[src/rtl/relobi_a_other_enc_reg.sv]
// Registered relOBI A-channel encoder: Hsiao check bits over {we, be, aid, a_optional}, one-entry buffer.
// Latency 1 cycle from upstream handshake to req_o; gnt_o = !full | gnt_i gives one transfer per cycle.
// Optional stored-codeword self-check (sticky err_o) is built only with RELOBI_A_OTHER_ENC_SELFCHECK_EN.

package obi_pkg;
    typedef struct packed {
        int unsigned AddrWidth;
        int unsigned DataWidth;
        int unsigned IdWidth;
        int unsigned AOptionalWidth;
    } obi_cfg_t;

    localparam obi_cfg_t ObiDefaultConfig = '{
        AddrWidth: 32, DataWidth: 32, IdWidth: 1, AOptionalWidth: 1
    };
endpackage

package relobi_pkg;
    function automatic int unsigned relobi_a_other_width(obi_pkg::obi_cfg_t cfg);
        return 1 + cfg.DataWidth / 8 + cfg.IdWidth + cfg.AOptionalWidth;
    endfunction

    // Smallest r with 2^(r-1) >= k + r, i.e. SECDED for k data bits.
    function automatic int unsigned hsiao_ecc_width(int unsigned k);
        int unsigned r;
        r = 2;
        while ((32'd1 << (r - 1)) < (k + r)) r++;
        return r;
    endfunction

    function automatic int unsigned relobi_a_other_ecc_width(obi_pkg::obi_cfg_t cfg);
        return hsiao_ecc_width(relobi_a_other_width(cfg));
    endfunction

    // Column idx of the Hsiao matrix: odd-weight (>=3) vectors by ascending weight, then value.
    function automatic int unsigned hsiao_col(int unsigned r, int unsigned idx);
        int unsigned cnt;
        int unsigned res;
        cnt = 0;
        res = 0;
        for (int unsigned w = 3; w <= r; w += 2) begin
            for (int unsigned v = 0; v < (32'd1 << r); v++) begin
                if ($countones(v) == w) begin
                    if (cnt == idx) res = v;
                    cnt++;
                end
            end
        end
        return res;
    endfunction
endpackage

module hsiao_ecc_enc #(
    parameter int unsigned DataWidth  = 7,
    parameter int unsigned ProtWidth  = relobi_pkg::hsiao_ecc_width(DataWidth),
    parameter int unsigned TotalWidth = DataWidth + ProtWidth
) (
    input  logic [DataWidth-1:0]  data_i,
    output logic [TotalWidth-1:0] code_o
);
    logic [ProtWidth-1:0] contrib [DataWidth];
    logic [ProtWidth-1:0] ecc;

    for (genvar i = 0; i < DataWidth; i++) begin : g_col
        localparam int unsigned Col = relobi_pkg::hsiao_col(ProtWidth, i);
        assign contrib[i] = data_i[i] ? Col[ProtWidth-1:0] : '0;
    end

    always_comb begin
        ecc = '0;
        for (int unsigned i = 0; i < DataWidth; i++) ecc ^= contrib[i];
    end

    assign code_o = {ecc, data_i};
endmodule

`ifdef RELOBI_A_OTHER_ENC_SELFCHECK_EN
module hsiao_ecc_dec #(
    parameter int unsigned DataWidth  = 7,
    parameter int unsigned ProtWidth  = relobi_pkg::hsiao_ecc_width(DataWidth),
    parameter int unsigned TotalWidth = DataWidth + ProtWidth
) (
    input  logic [TotalWidth-1:0] code_i,
    output logic                  err_o
);
    logic [TotalWidth-1:0] recode;

    hsiao_ecc_enc #(
        .DataWidth (DataWidth),
        .ProtWidth (ProtWidth),
        .TotalWidth(TotalWidth)
    ) i_enc (
        .data_i(code_i[DataWidth-1:0]),
        .code_o(recode)
    );

    assign err_o = |(recode[TotalWidth-1:DataWidth] ^ code_i[TotalWidth-1:DataWidth]);
endmodule
`endif

module relobi_a_other_enc_reg #(
    parameter obi_pkg::obi_cfg_t Cfg           = obi_pkg::ObiDefaultConfig,
    parameter type               a_optional_t  = logic,
    parameter int unsigned       OtherEccWidth = relobi_pkg::relobi_a_other_ecc_width(Cfg)
) (
    input  logic                       clk_i,
    input  logic                       rst_i,
    input  logic                       req_i,
    output logic                       gnt_o,
    input  logic                       we_i,
    input  logic [Cfg.DataWidth/8-1:0] be_i,
    input  logic [Cfg.IdWidth-1:0]     aid_i,
    input  a_optional_t                a_optional_i,
    output logic                       req_o,
    input  logic                       gnt_i,
    output logic                       we_o,
    output logic [Cfg.DataWidth/8-1:0] be_o,
    output logic [Cfg.IdWidth-1:0]     aid_o,
    output a_optional_t                a_optional_o,
    output logic [OtherEccWidth-1:0]   other_ecc_o,
    output logic                       err_o
);
    localparam int unsigned OtherWidth = relobi_pkg::relobi_a_other_width(Cfg);
    localparam int unsigned CodeWidth  = OtherWidth + OtherEccWidth;

    logic [OtherWidth-1:0] data_in;
    logic [CodeWidth-1:0]  code_in, code_d, code_q;
    logic                  full_d, full_q, capture;

    assign data_in = {we_i, be_i, aid_i, a_optional_i};

    hsiao_ecc_enc #(
        .DataWidth (OtherWidth),
        .ProtWidth (OtherEccWidth),
        .TotalWidth(CodeWidth)
    ) i_enc (
        .data_i(data_in),
        .code_o(code_in)
    );

    assign gnt_o   = ~full_q | gnt_i;
    assign capture = req_i & gnt_o;

    always_comb begin
        full_d = full_q;
        code_d = code_q;
        if (capture) begin
            full_d = 1'b1;
            code_d = code_in;
        end else if (gnt_i) begin
            full_d = 1'b0;
        end
    end

    always_ff @(posedge clk_i) begin
        if (rst_i) begin
            full_q <= 1'b0;
            code_q <= '0;
        end else begin
            full_q <= full_d;
            code_q <= code_d;
        end
    end

    // Gating by rst_i keeps a buffered entry from handshaking while reset is asserted.
    assign req_o = full_q & ~rst_i;
    assign {other_ecc_o, we_o, be_o, aid_o, a_optional_o} = rst_i ? '0 : code_q;

`ifdef RELOBI_A_OTHER_ENC_SELFCHECK_EN
    logic err_d, err_q, syn_err;

    hsiao_ecc_dec #(
        .DataWidth (OtherWidth),
        .ProtWidth (OtherEccWidth),
        .TotalWidth(CodeWidth)
    ) i_dec (
        .code_i(code_q),
        .err_o (syn_err)
    );

    assign err_d = err_q | (full_q & syn_err);

    always_ff @(posedge clk_i) begin
        if (rst_i) err_q <= 1'b0;
        else       err_q <= err_d;
    end

    assign err_o = err_q & ~rst_i;
`else
    assign err_o = 1'b0;
`endif
endmodule

[config.mk]
export PLATFORM = asap7
export DESIGN_NAME = relobi_a_other_enc_reg
export DESIGN_NICKNAME = d
export VERILOG_FILES = /design/src/rtl/relobi_a_other_enc_reg.sv
export SDC_FILE = /design/constraint.sdc
export NUM_CORES = 1
export LEC_CHECK = 0
export BUFFER_PORTS_ARGS = -buffer_cell BUFx2_ASAP7_75t_R
export CORE_MARGIN = 1
export CORE_UTILIZATION = 50
export CORNER = BC
export CTS_BUF_LIST = BUFx4_ASAP7_75t_R BUFx8_ASAP7_75t_R BUFx16f_ASAP7_75t_R
export DETAILED_ROUTE_END_ITERATION = 7
export GPL_TIMING_DRIVEN = 0
export PLACE_DENSITY = 0.85
export SLEW_MARGIN = 20
export SYNTH_ARGS = -nofsm -noshare
export SYNTH_HDL_FRONTEND = slang
export SYNTH_SLANG_ARGS = --single-unit
export TNS_END_PERCENT = 5
[constraint.sdc]
# times in ps, capacitances in fF
create_clock -name clk_i -period 160 [get_ports clk_i]
set_input_delay 24 -clock clk_i [delete_from_list [all_inputs] [get_ports clk_i]]
set_output_delay 24 -clock clk_i [all_outputs]
set_load 0.5 [all_outputs]
Word level (Yosys, flattened, before mapping)

Cells that the tools add are included.

Eq/ne operators: 0
Shift operators: 0
Bitwise operators: 11
Reduce and logical (&&, ||, !) cells: 1
Divide/modulo/power cells: 0
Muxes and demuxes: 10
$lt $le $gt $ge: 0
Multiply operators: 0
$add $sub $neg: 0

Operators with widths:

| kind               | count |
|---|---|
| 5-bit XOR          | 6 |
| 5-bit two-way mux  | 3 |
| 12-bit two-way mux | 1 |
| 4-bit two-way mux  | 3 |
| 3-bit two-way mux  | 1 |
| 1-bit bitwise AND  | 2 |
| 1-bit two-way mux  | 2 |
| 1-bit NOT          | 2 |
| 2-bit nonzero test | 1 |
| 1-bit OR           | 1 |

Bits of input ports: 11
Output and inout port bits: 15
RAM bits: 0
Register bits after elaboration: 13
Word-level logic and storage cells: 24
Memories kept: 0
Bits in latches: 0
ROM bits: 0

Depth between registers and ports, before layout

Gate-level depths: netlist of the first run.

Word-level depth: 7
Mapped depth: 5
Depth with buffers taken out: 4

Modules after synthesis

A second synthesis of the first run with hierarchy kept.

Cells, all modules: 84
Area total of the unflattened synthesis: 11.329 µm²

Modules (own cells, without submodules):

| module                 | seq. area each (µm²) | area each (µm²) | instances | cells an instance |
|---|---|---|---|---|
| relobi_a_other_enc_reg | 3.791                | 8.588           | 1         | 64 |
| hsiao_ecc_enc          | 0.000                | 2.741           | 1         | 20 |

Least setup slack after synthesis of the first run

OpenSTA, ideal clock, no wires.

Path type: register to register
Start point: register full_q
End point: register code_q[10]
Setup slack: 28.8 ps
Clock period less this slack: 131.2 ps
Stages on the path, launching flop included: 6
Path buffers: 2
Setup time: 15.2 ps
Data arrival time: 116.0 ps
Required time: 144.8 ps
Cell sequence: DFFHQNx1 > OR2x2 > BUFx6f > NAND2x2 > BUFx6f > OA211x2

Longest elaborated chain between the ends: 3

Ends and longest elaborated chain:

| element                  | line | source |
|---|---|---|
| start: declaration       | 128  | `logic full_d, full_q, capture;` |
| start signal: assignment | 160  | `full_q <= full_d;` |
| 1-bit NOT                | 141  | `assign gnt_o = ~full_q \| gnt_i;` |
| 1-bit OR                 | 141  |  |
| named net gnt_o          | 109  | `output logic gnt_o,` |
| 1-bit bitwise AND        | 142  | `assign capture = req_i & gnt_o;` |
| end signal: assignment   | 161  | `code_q <= code_d;` |
| end: declaration         | 127  | `logic [CodeWidth-1:0] code_in, code_d, code_q;` |

The timed path passes the listed nets, and every way through them passes these cells.
A chain may end at the register's enable or synchronous reset.

Worst setup path in the final report of the first run

Start point: register full_q
End point: output port gnt_o

Longest elaborated chain between the ends: 2

Ends and longest elaborated chain:

| element          | line |
|---|---|
| 1-bit NOT        | 141 |
| 1-bit OR         | 141 |
| end: declaration | 109 |

Every way passes these cells.

==> results.tsv, run 1 <==
stage	metric	value	unit
power_and_ir_drop	Seq pwr share	0.438	
synthesis	Simple-Gate Fraction of Synth Area	0.174	
power_and_ir_drop	Leak	8.05	nW
run_status	status	finished, final reports clean	
routing	drt total wl	164	um
sta	Final Slew Violations	0	
synthesis	Post-Syn Area	10.0	sq um
placed_design	dpl cell area	12.7	sq um
critical_path	Critical Path Sink Type	primary output	
sta	hold slack final	5.16	ps
cells_and_area	NumNets Final	103	
cells_and_area	final instance area	13.1	sq um
sta	Slew HR	0.920	
sta	Final WS setup	12.7	ps
cts	CTS tree	built	
power_and_ir_drop	Max VDD drop	0.00754	V
placed_design	global placer's final weighted congestion	0.476	
synthesis	Synth area leader	DFFHQNx1	
routing	Remaining DRCs	0	
power_and_ir_drop	P_sw	0.0818	mW
cts	clk root buf	BUFx4	
synthesis	Compound-Gate Fraction of Synth Area	0.179	
power_and_ir_drop	Comb power frac	0.259	
synthesis	post-synth top area share	0.377	
global_routing	grt total ovfl	0	
synthesis	combinational family with the most area after synthesis	XOR/XNOR gates	
synthesis	XOR/XNOR Fraction of Synth Area	0.200	
die	Die Ht	6.48	um
synthesis	Synth area leaders	DFFHQNx1 38%, OA22x2 12%, NOR2x1 11%, XNOR2x1 10%, XNOR2x2 9.6%	
synthesis	post-synthesis adder-cell area fraction	0	
routing	TritonRoute pass-1 iters	3	
cells_and_area	Util after Layout	0.683	
critical_path	WP buf/inv	2	
critical_path	delay-heaviest family, CP	flip-flops	
sta	Max Clk Rate	6.79	GHz
synthesis	Synth Warn #	1	
die	area of the core	19.1	sq um
power_and_ir_drop	Power, Total	0.332	mW
placed_design	placed cells	119	
hold_path	worst hold path class	in2reg	
critical_path	Worst Setup Path Type	reg2out	
cts	Clk Latency, worst-skew pair	36	ps
sta	RSZ-0062 raised after global routing	false	
power_and_ir_drop	switching share of power	0.246	
placed_design	Buffers on Ports	23	
routing	vias per cell	5.15	
critical_path	CP arrival	123	ps
placed_design	HPWL after DPL	134	um
global_routing	number of global-route vias before repair	711	
sta	Least-Margin Pin Slew	25.7	ps
sta	fin crit share	0.921	
synthesis	syn_nets	75	
die	die area	42.0	sq um
critical_path	worst endpoint required time	136	ps
cts	CTS resizes	0	
critical_path	Startpoint Class	flop	
routing	routed len/inst	1.33	um
critical_path	CP max stage delay	40	ps
synthesis	Seq cells post-synth	13	
cts	clock sinks	13	
power_and_ir_drop	power per cell area	25400	mW/mm^2
cells_and_area	Finished Layout Cells	123	
job	Max Cap Violations	0	
routing	post-route ant nets	0	
cts	Num CTS Buffers	3	
synthesis	Mapped Cells	64	
die	initial core utilization	0.525	
cts	maximum clock path buffer count	2	
die	io pins	26	
critical_path	maximum fanout along the worst path	4	
cells_and_area	layout cell share with drive strength beyond 1	0.571	
die	row cnt	16	
placed_design	Setup WS pre-CTS	23.1	ps
die	die width	6.48	um
global_routing	largest net degree at the start of global routing	11	
cts	CTS clk-pin slew, worst paths	13	ps
synthesis	syn_area_per_cell	0.157	sq um
power_and_ir_drop	Clock Power Share	0.303	
cts	H-tree levels	1	
sta	final hold viol count	0	
cts	postcts setup bufs	0	
global_routing	first-pass GRT wire length	287	um
critical_path	Slowest-stage cell, CP	DFFHQNx1	
sta	setup_tns	0	ps
power_and_ir_drop	Int Pwr	0.250	mW
synthesis	post-synthesis sequential area ratio	0.377	
global_routing	GRT Overall Usage	0.0540	
sta	final setup fails	0	
cts	hold_buf cts	0	
sta	Tmin final	147	ps
cells_and_area	n_diodes	0	
cells_and_area	Area Overhead vs Synth	30.0	%
routing	vias	634	
synthesis	post-synth cell types	19	
critical_path	CP Cell Sequence	OR2x2, BUFx6f, BUFx2	
routing	Iter 0 DRT Violations	8	
sta	Clock Skew	1.06	ps
cell families (layout without fill, tap and decap cells):
| kind of cell | count (synthesis) | after routing |
|---|---|---|
| buffers and inverters | 7 | 34 |
| AOI/OAI and AO/OA | 13 | 13 |
| xor gates and xnor gates | 12 | 12 |
| other | 1 | 1 |
| and+or+nand+nor | 18 | 18 |
| DFF | 13 | 13 |
area by class of cell:
| type | count | area [sq um] |
|---|---|---|
| multi-input cells | 43 | 5.55 |
| flip-flops and latches | 13 | 3.79 |
| plain buffers | 5 | 0.569 |
| repair buffers | 23 | 1.68 |
| fillers | 113 | 6.07 |
| clock buffers | 4 | 0.408 |
| tie cells | 1 | 0.0437 |
| inverters | 2 | 0.0875 |
| well taps | 32 | 0.933 |
per-layer routing:
| metal | global-route usage | vias up | share of wire | routed length (um) |
|---|---|---|---|---|
| M4 | 0.0360 | 14 | 0.12 | 19 |
| M6 | 0 | 0 | 0 | 0 |
| M5 | 0.0318 | 0 | 0.067 | 11 |
| M2 | 0.0943 | 331 | 0.34 | 55 |
| M7 | 0 | - | 0 | 0 |
| M1 | - | 253 | - | - |
| M3 | 0.106 | 36 | 0.47 | 77 |
final timing paths:
kind	end	depth (start not counted)	startpoint	slack (ps)
worst max-delay path	gnt_o	3	full_q$_SDFFE_PP0P_	13
worst min-delay path	full_q$_SDFFE_PP0P_	3	req_i	5
worst max register to register	code_q[10]$_SDFFE_PP0P_	5	full_q$_SDFFE_PP0P_	27
worst min register to register	code_q[9]$_SDFFE_PP0P_	2	code_q[9]$_SDFFE_PP0P_	49
synthesized netlist by cell type:
master / n
NAND2x2: 1
BUFx4f: 1
NAND2x1: 2
OR2x2: 1
BUFx2: 1
BUFx3: 1
XNOR2x2: 6
NOR2x1: 13
TIELOx1: 1
AND3x4: 1
AO22x2: 1
OA22x2: 8
AO22x1: 1
AOI21x1: 1
BUFx6f: 2
OA211x2: 2
INVx1: 2
DFFHQNx1: 13
XNOR2x1: 6
power groups by stage:
stage / Sequential, mW / Combinational (mW) / Clock, mW
after floorplan: 0.149 / 0.0647 / 0
after global placement: 0.149 / 0.0852 / 0
after detailed placement: 0.149 / 0.0865 / 0
after CTS: 0.146 / 0.0867 / 0.101
after global routing: 0.146 / 0.0898 / 0.105
final: 0.145 / 0.0860 / 0.100
cells in the final DEF, fill, tap and decap left out:
| cell type | netlist | final |
|---|---|---|
| AO22x2 | 1 | 1 |
| BUFx2 | 1 | 24 |
| INVx1 | 2 | 2 |
| DFFHQNx1 | 13 | 13 |
| BUFx3 | 1 | 1 |
| BUFx4 | 0 | 4 |
| BUFx4f | 1 | 1 |
| NAND2x2 | 1 | 1 |
| TIELOx1 | 1 | 1 |
| NAND2x1 | 2 | 2 |
| NOR2x1 | 13 | 13 |
| OR2x2 | 1 | 1 |
| XNOR2x2 | 6 | 6 |
| BUFx6f | 2 | 2 |
| AOI21x1 | 1 | 1 |
| OA22x2 | 8 | 8 |
| OA211x2 | 2 | 2 |
| XNOR2x1 | 6 | 6 |
| AND3x4 | 1 | 1 |
| AO22x1 | 1 | 1 |
state kept, by name, summed over array words and instances, names as in the netlist:
name    count
code_q     12
full_q      1
worst register-to-register path: stages (launching register included):
cell,delay (ps)
DFFHQNx1,40
OR2x2,20
BUFx6f,14
NAND2x2,13
BUFx6f,19
OA211x2,20
No activity file was read; power rests on OpenSTA's default activity.
==> run 2, diff against run 1 <==
- RECOVER_POWER: unset -> 100
- TNS_END_PERCENT: 5 -> unset
==> results.tsv, run 2 (synthesis results as in run 1) <==
stage	metric	value	unit	change
global_routing	first-pass GRT wire length	287	um	unchanged
critical_path	Critical R2R Launch	full_q$_SDFFE_PP0P_		
sta	fin crit share	0.941		+0.0200
routing	post-route ant nets	0		unchanged
placed_design	HPWL after DPL	134	um	unchanged
cells_and_area	top flop regs	code_q (12), full_q (1)		
routing	M4 WL	21	um	+11%
sta	Tmin final	151	ps	+3.19 ps
critical_path	maximum fanout along the worst path	10		+6
die	io pins	26		unchanged
cts	CTS clk-pin slew, worst paths	13	ps	about the same
sta	Clock Skew	0.986	ps	-0.0697 ps
placed_design	Buffers on Ports	23		unchanged
power_and_ir_drop	Leak	7.78	nW	-3.4%
critical_path	CP Cell Sequence	OR2x2, BUFx6f, NAND2x1, BUFx2, OA211x2		
sta	setup_tns	0	ps	unchanged
sta	Final Slew Violations	0		unchanged
die	die width	6.48	um	unchanged
routing	M3 routed WL	76	um	-1.3%
power_and_ir_drop	Max VDD drop	0.00738	V	-2.1%
routing	wl on M2	54	um	-1.8%
cells_and_area	Fill cells	116		+2.7%
routing	vias	628		-0.95%
routing	routed len/inst	1.33	um	unchanged
cells_and_area	most frequent cells in the layout	25 x BUFx2, 13 x NOR2x1, 13 x DFFHQNx1		
routing	TritonRoute pass-1 iters	3		unchanged
sta	final setup fails	0		unchanged
sta	final hold viol count	0		unchanged
routing	Iter 0 DRT Violations	4		-4
power_and_ir_drop	Comb power frac	0.254		-0.005
die	die area	42.0	sq um	unchanged
hold_path	Worst Hold Launch	req_i		
cts	CTS tree	built		
critical_path	Critical Path Sink Type	flop		
job	Max Cap Violations	0		unchanged
cells_and_area	Reg with most FFs	code_q		
die	area of the core	19.1	sq um	unchanged
critical_path	Startpoint Class	flop		
cts	maximum clock path buffer count	2		unchanged
sta	Least-Margin Pin Slew	50.6	ps	+25.0 ps
global_routing	GRT Overall Usage	0.0540		unchanged
critical_path	crit path from	full_q$_SDFFE_PP0P_		
sta	Max Clk Rate	6.64	GHz	-2.1%
power_and_ir_drop	Seq pwr share	0.442		+0.004
power_and_ir_drop	Clock Power Share	0.304		about the same
cts	H-tree levels	1		unchanged
cells_and_area	NumNets Final	103		unchanged
placed_design	global placer's final weighted congestion	0.476		unchanged
cts	postcts setup bufs	0		unchanged
cts	CTS resizes	0		unchanged
critical_path	CP arrival	180	ps	+57 ps
die	Die Ht	6.48	um	unchanged
sta	RSZ-0062 raised after global routing	false		
cells_and_area	Area Overhead vs Synth	27.6	%	
critical_path	CP max stage delay	40	ps	about the same
routing	Remaining DRCs	0		unchanged
sta	hold slack final	3.02	ps	-2.14 ps
cts	hold_buf cts	0		unchanged
power_and_ir_drop	Int Pwr	0.248	mW	-0.68%
cells_and_area	most common cell after layout, fill and taps aside	BUFx2		
sta	Slew HR	0.842		-0.0780
routing	drt total wl	164	um	unchanged
critical_path	Slowest-stage cell, CP	DFFHQNx1		
global_routing	grt total ovfl	0		unchanged
cts	clk root buf	BUFx4		
global_routing	number of global-route vias before repair	711		unchanged
power_and_ir_drop	switching share of power	0.245		-0.00134
cells_and_area	max FFs per register	12		unchanged
run_status	status	finished, final reports clean		
cts	Clk Latency, worst-skew pair	36	ps	about the same
cells_and_area	layout cell share with drive strength beyond 1	0.549		-0.0220
power_and_ir_drop	power per cell area	25700	mW/mm^2	+1.1%
cells_and_area	n_diodes	0		unchanged
power_and_ir_drop	P_sw	0.0806	mW	-1.4%
routing	vias per cell	5.11		-0.95%
critical_path	Worst Setup Path Type	reg2reg		
die	row cnt	16		unchanged
global_routing	largest net degree at the start of global routing	11		unchanged
critical_path	worst endpoint required time	189	ps	+53 ps
cts	Num CTS Buffers	3		unchanged
die	initial core utilization	0.525		unchanged
hold_path	worst hold path class	in2reg		
cts	clock sinks	13		unchanged
==> run 2: layout make-up <==
| cell class | count | area (sq um) | share of cell area |
|---|---|---|---|
| repair buffers | 23 | 1.68 | 0.131 |
| flip-flops and latches | 13 | 3.79 | 0.296 |
| multi-input cells | 43 | 5.38 | 0.420 |
| clock buffers | 4 | 0.408 | 0.0319 |
| inverters | 2 | 0.0875 | 0.00683 |
| well taps | 32 | 0.933 | 0.0728 |
| plain buffers | 5 | 0.496 | 0.0387 |
| tie cells | 1 | 0.0437 | 0.00341 |
==> run 2: metal layers <==
layer / vias up / part of all wire / global-route usage
M7: - / 0 / 0
M6: 0 / 0 / 0
M5: 0 / 0.067 / 0.0318
M4: 14 / 0.13 / 0.0360
M3: 38 / 0.46 / 0.106
M2: 323 / 0.33 / 0.0943
M1: 253 / - / -
==> run 2: critical path, delay by kind of cell, from the launching register on <==
| family | cells | cell delay, ps |
|---|---|---|
| buf+inv | 2 | 41 |
| simple gates | 2 | 37 |
| flops | 1 | 40 |
| compound gates | 1 | 24 |
==> run 2: final timing paths <==
path	endpoint	slack (ps)	cells past startpoint
min reg2reg	code_q[9]$_SDFFE_PP0P_	49	2
max reg2reg	code_q[10]$_SDFFE_PP0P_	9	5
min	full_q$_SDFFE_PP0P_	3	3
max	code_q[10]$_SDFFE_PP0P_	9	5
==> run 2: stage by stage <==
stage          power (mW)  std cells  setup slack [ps]  cell area, sq um   util
6_report            0.329        123              9.49              12.8  0.670
5_1_grt             0.338        123              5.41              12.8  0.670
4_1_cts             0.333        123              12.6              13.1  0.683
3_5_place_dp        0.236        119              23.1              12.7  0.662
3_3_place_gp        0.234        119              25.1              12.7  0.662
2_1_floorplan       0.213         64              28.8              10.0      -
==> run 2: power by group through the flow <==
stage,clock network [mW],registers [mW],logic [mW]
after floorplan,0,0.149,0.0647
after global placement,0,0.149,0.0852
after detailed placement,0,0.149,0.0865
after CTS,0.101,0.146,0.0867
after global routing,0.105,0.146,0.0873
final,0.100,0.146,0.0835
==> run 3, diff against run 2 <==
- CORE_UTILIZATION: 50 -> 51
- REMOVE_ABC_BUFFERS: unset -> 1
- SYNTH_HIERARCHICAL: unset -> 1
- SYNTH_MINIMUM_KEEP_SIZE: unset -> 0
==> results.tsv, run 3 <==
stage	metric	value	unit	change
synthesis	XOR/XNOR Fraction of Synth Area	0.197		-0.00338
synthesis	post-synthesis sequential area ratio	0.335		-0.0427
routing	vias	689		+9.7%
cells_and_area	top flop regs	code_q (12), full_q (1)		
synthesis	post-synth cell types	17		-2
placed_design	global placer's final weighted congestion	0.465		-2.4%
sta	fin crit share	0.875		-0.0662
placed_design	Buffers on Ports	24		+4.3%
power_and_ir_drop	Leak	8.21	nW	+5.6%
die	die width	6.71	um	+3.6%
cts	hold_buf cts	0		unchanged
synthesis	Synth area leaders	DFFHQNx1 33%, XNOR2x1 15%, NOR2x1 10%, AND3x1 9.3%, AO21x2 9.0%		
critical_path	worst endpoint required time	136	ps	-53 ps
placed_design	HPWL after DPL	131	um	-2.1%
cells_and_area	n_diodes	0		unchanged
critical_path	Worst Setup Path Type	reg2out		
cts	CTS clk-pin slew, worst paths	12	ps	about the same
cts	Clk Latency, worst-skew pair	36	ps	about the same
routing	Iter 0 DRT Violations	6		+2
global_routing	largest net degree at the start of global routing	16		+5
hold_path	hold depth	3		unchanged
power_and_ir_drop	power per cell area	25000	mW/mm^2	-2.8%
critical_path	r2r setup slk	31	ps	+22 ps
critical_path	Critical Path Sink Type	primary output		
critical_path	RR Endpoint	code_q[0]$_SDFFE_PP0P_		
die	row cnt	17		+1
synthesis	Simple-Gate Fraction of Synth Area	0.214		+0.0395
run_status	status	finished, final reports clean		
critical_path	maximum fanout along the worst path	3		-7
sta	final hold viol count	0		unchanged
critical_path	Worst R2R Path Depth	3		-2
sta	Max Clk Rate	7.15	GHz	+7.6%
cells_and_area	Area Overhead vs Synth	15.6	%	
cells_and_area	Reg with most FFs	code_q		
synthesis	Synth area leader	DFFHQNx1		
cells_and_area	most common cell after layout, fill and taps aside	BUFx2		
die	die area	45.1	sq um	+7.3%
synthesis	Post-Syn Area	11.3	sq um	+13%
hold_path	Worst Hold Launch	req_i		
critical_path	crit path from	full_q$_SDFFE_PP0P_		
power_and_ir_drop	Comb power frac	0.261		+0.007
cells_and_area	most frequent cells in the layout	24 x BUFx2, 13 x NOR2x1, 13 x DFFHQNx1		
sta	Slew HR	0.800		-0.0418
sta	RSZ-0062 raised after global routing	false		
sta	setup_tns	0	ps	unchanged
critical_path	Critical R2R Launch	full_q$_SDFFE_PP0P_		
synthesis	Seq cells post-synth	13		unchanged
sta	final setup fails	0		unchanged
job	Max Cap Violations	0		unchanged
synthesis	combinational family with the most area after synthesis	simple AND/OR/NAND/NOR gates		
cts	CTS resizes	0		unchanged
cts	clock sinks	13		unchanged
critical_path	CP arrival	116	ps	-64 ps
routing	Remaining DRCs	0		unchanged
synthesis	Commonest cells post-synth	13 x DFFHQNx1, 13 x NOR2x1, 12 x AND3x1, 10 x AO21x2, 10 x XNOR2x1		
hold_path	worst hold path class	in2reg		
global_routing	first-pass GRT wire length	290	um	+1.0%
cells_and_area	Fill cells	123		+6.0%
sta	Least-Margin Pin Slew	64.0	ps	+13.4 ps
die	Die Ht	6.71	um	+3.6%
synthesis	post-synthesis adder-cell area fraction	0		unchanged
global_routing	GRT Overall Usage	0.0521		-0.00191
power_and_ir_drop	switching share of power	0.253		+0.00808
cts	clk root buf	BUFx4		
die	io pins	26		unchanged
global_routing	grt total ovfl	0		unchanged
synthesis	Post-synth top flop	DFFHQNx1		
critical_path	Startpoint Class	flop		
die	initial core utilization	0.531		+0.00631
cts	postcts setup bufs	0		unchanged
synthesis	async set or reset register ratio after synthesis	0		unchanged
cells_and_area	NumNets Final	110		+6.8%
synthesis	post-synth top area share	0.335		-0.0427
sta	Clock Skew	0.628	ps	-0.358 ps
power_and_ir_drop	Int Pwr	0.244	mW	-1.8%
cts	Num CTS Buffers	3		unchanged
die	area of the core	21.3	sq um	+11%
cells_and_area	layout cell share with drive strength beyond 1	0.449		-0.100
synthesis	syn_area_per_cell	0.135	sq um	-14%
cts	CTS tree	built		
routing	routed len/inst	1.30	um	-2.8%
sta	Tmin final	140	ps	-10.6 ps
cells_and_area	final instance area	13.1	sq um	+2.2%
routing	TritonRoute pass-1 iters	2		-1
synthesis	Mapped Cells	84		+31%
cells_and_area	register area	3.79	sq um	unchanged
power_and_ir_drop	P_sw	0.0827	mW	+2.6%
cells_and_area	area of the multi-input gates	6.01	sq um	+12%
synthesis	Synth Warn #	33		+32
hold_path	Min-Delay Endpoint	full_q$_SDFFE_PP0P_		
global_routing	number of global-route vias before repair	708		-0.42%
cells_and_area	max FFs per register	12		unchanged
routing	post-route ant nets	0		unchanged
routing	vias per cell	5.22		+2.2%
cells_and_area	Util after Layout	0.614		-0.0557
synthesis	Compound-Gate Fraction of Synth Area	0.125		-0.0537
power_and_ir_drop	Seq pwr share	0.433		-0.009
cts	maximum clock path buffer count	2		unchanged
power_and_ir_drop	Max VDD drop	0.00833	V	+13%
routing	drt total wl	171	um	+4.3%
sta	Final Slew Violations	0		unchanged
placed_design	dpl cell area	12.7	sq um	+0.69%
power_and_ir_drop	Clock Power Share	0.306		+0.002
cts	H-tree levels	1		unchanged
==> run 3: cell types whose count changed in the layout (fill, tap and decap cells not counted), sizes merged, moves of 4 or more <==
cell / before / now
AND3: 1 / 12
AO21: 0 / 12
BUF: 32 / 28
OA22: 8 / 0
==> run 3: power groups by stage <==
stage	Combinational [mW]	Sequential [mW]	Clock, mW
4_1_cts	0.0864	0.142	0.100
2_1_floorplan	0.0620	0.145	0
3_3_place_gp	0.0854	0.145	0
5_1_grt	0.0891	0.142	0.105
3_5_place_dp	0.0860	0.145	0
6_report	0.0852	0.141	0.100
==> run 3: worst max path at each step <==
stage	endpoint	slack (ps)	cells after the start
3_3_place_gp	code_q[8]$_SDFFE_PP0P_	15	6
5_1_grt	gnt_o	17	2
6_report	gnt_o	20	2
2_1_floorplan	code_q[9]$_SDFFE_PP0P_	36	5
3_5_place_dp	code_q[8]$_SDFFE_PP0P_	14	6
4_1_cts	gnt_o	17	2
==> run 3: layout make-up <==
type,count,share of cell area
clock buffers,4,0.0312
inverters,2,0.00780
multi-input cells,54,0.459
flip-flops and latches,13,0.290
well taps,34,0.0757
tie cells,1,0.00334
repair buffers,24,0.134
==> run 3: cell families (layout without fill, tap and decap cells) <==
logic type / Yosys count / after routing
AOI/OAI and AO/OA: 14 / 14
other: 1 / 1
buffers and inverters: 16 / 30
and+or+nand+nor: 27 / 27
xor gates and xnor gates: 13 / 13
DFF: 13 / 13
==> run 3: critical path, stage by stage (launching register included) <==
cell and delay (ps):
DFFHQNx1 42, OR2x2 23, BUFx2 15
==> run 3: metrics by stage <==
step	worst slack, ps	instances	hold WS, ps	power [mW]
after global routing	17.5	132	3.66	0.336
after detailed placement	14.0	128	44.5	0.231
after global placement	15.3	128	43.6	0.230
after floorplan	36.0	70	18.7	0.207
final	20.1	132	4.29	0.327
after CTS	17.0	132	5.48	0.328
==> run 3: layer usage <==
layer	GRT usage	vias up	wire [um]	share of wire
M6	0	0	0	0
M5	0.0428	0	12	0.070
M3	0.0908	34	74	0.43
M4	0.0224	16	19	0.11
M7	0	-	0	0
M2	0.105	366	64	0.37
M1	-	273	-	-
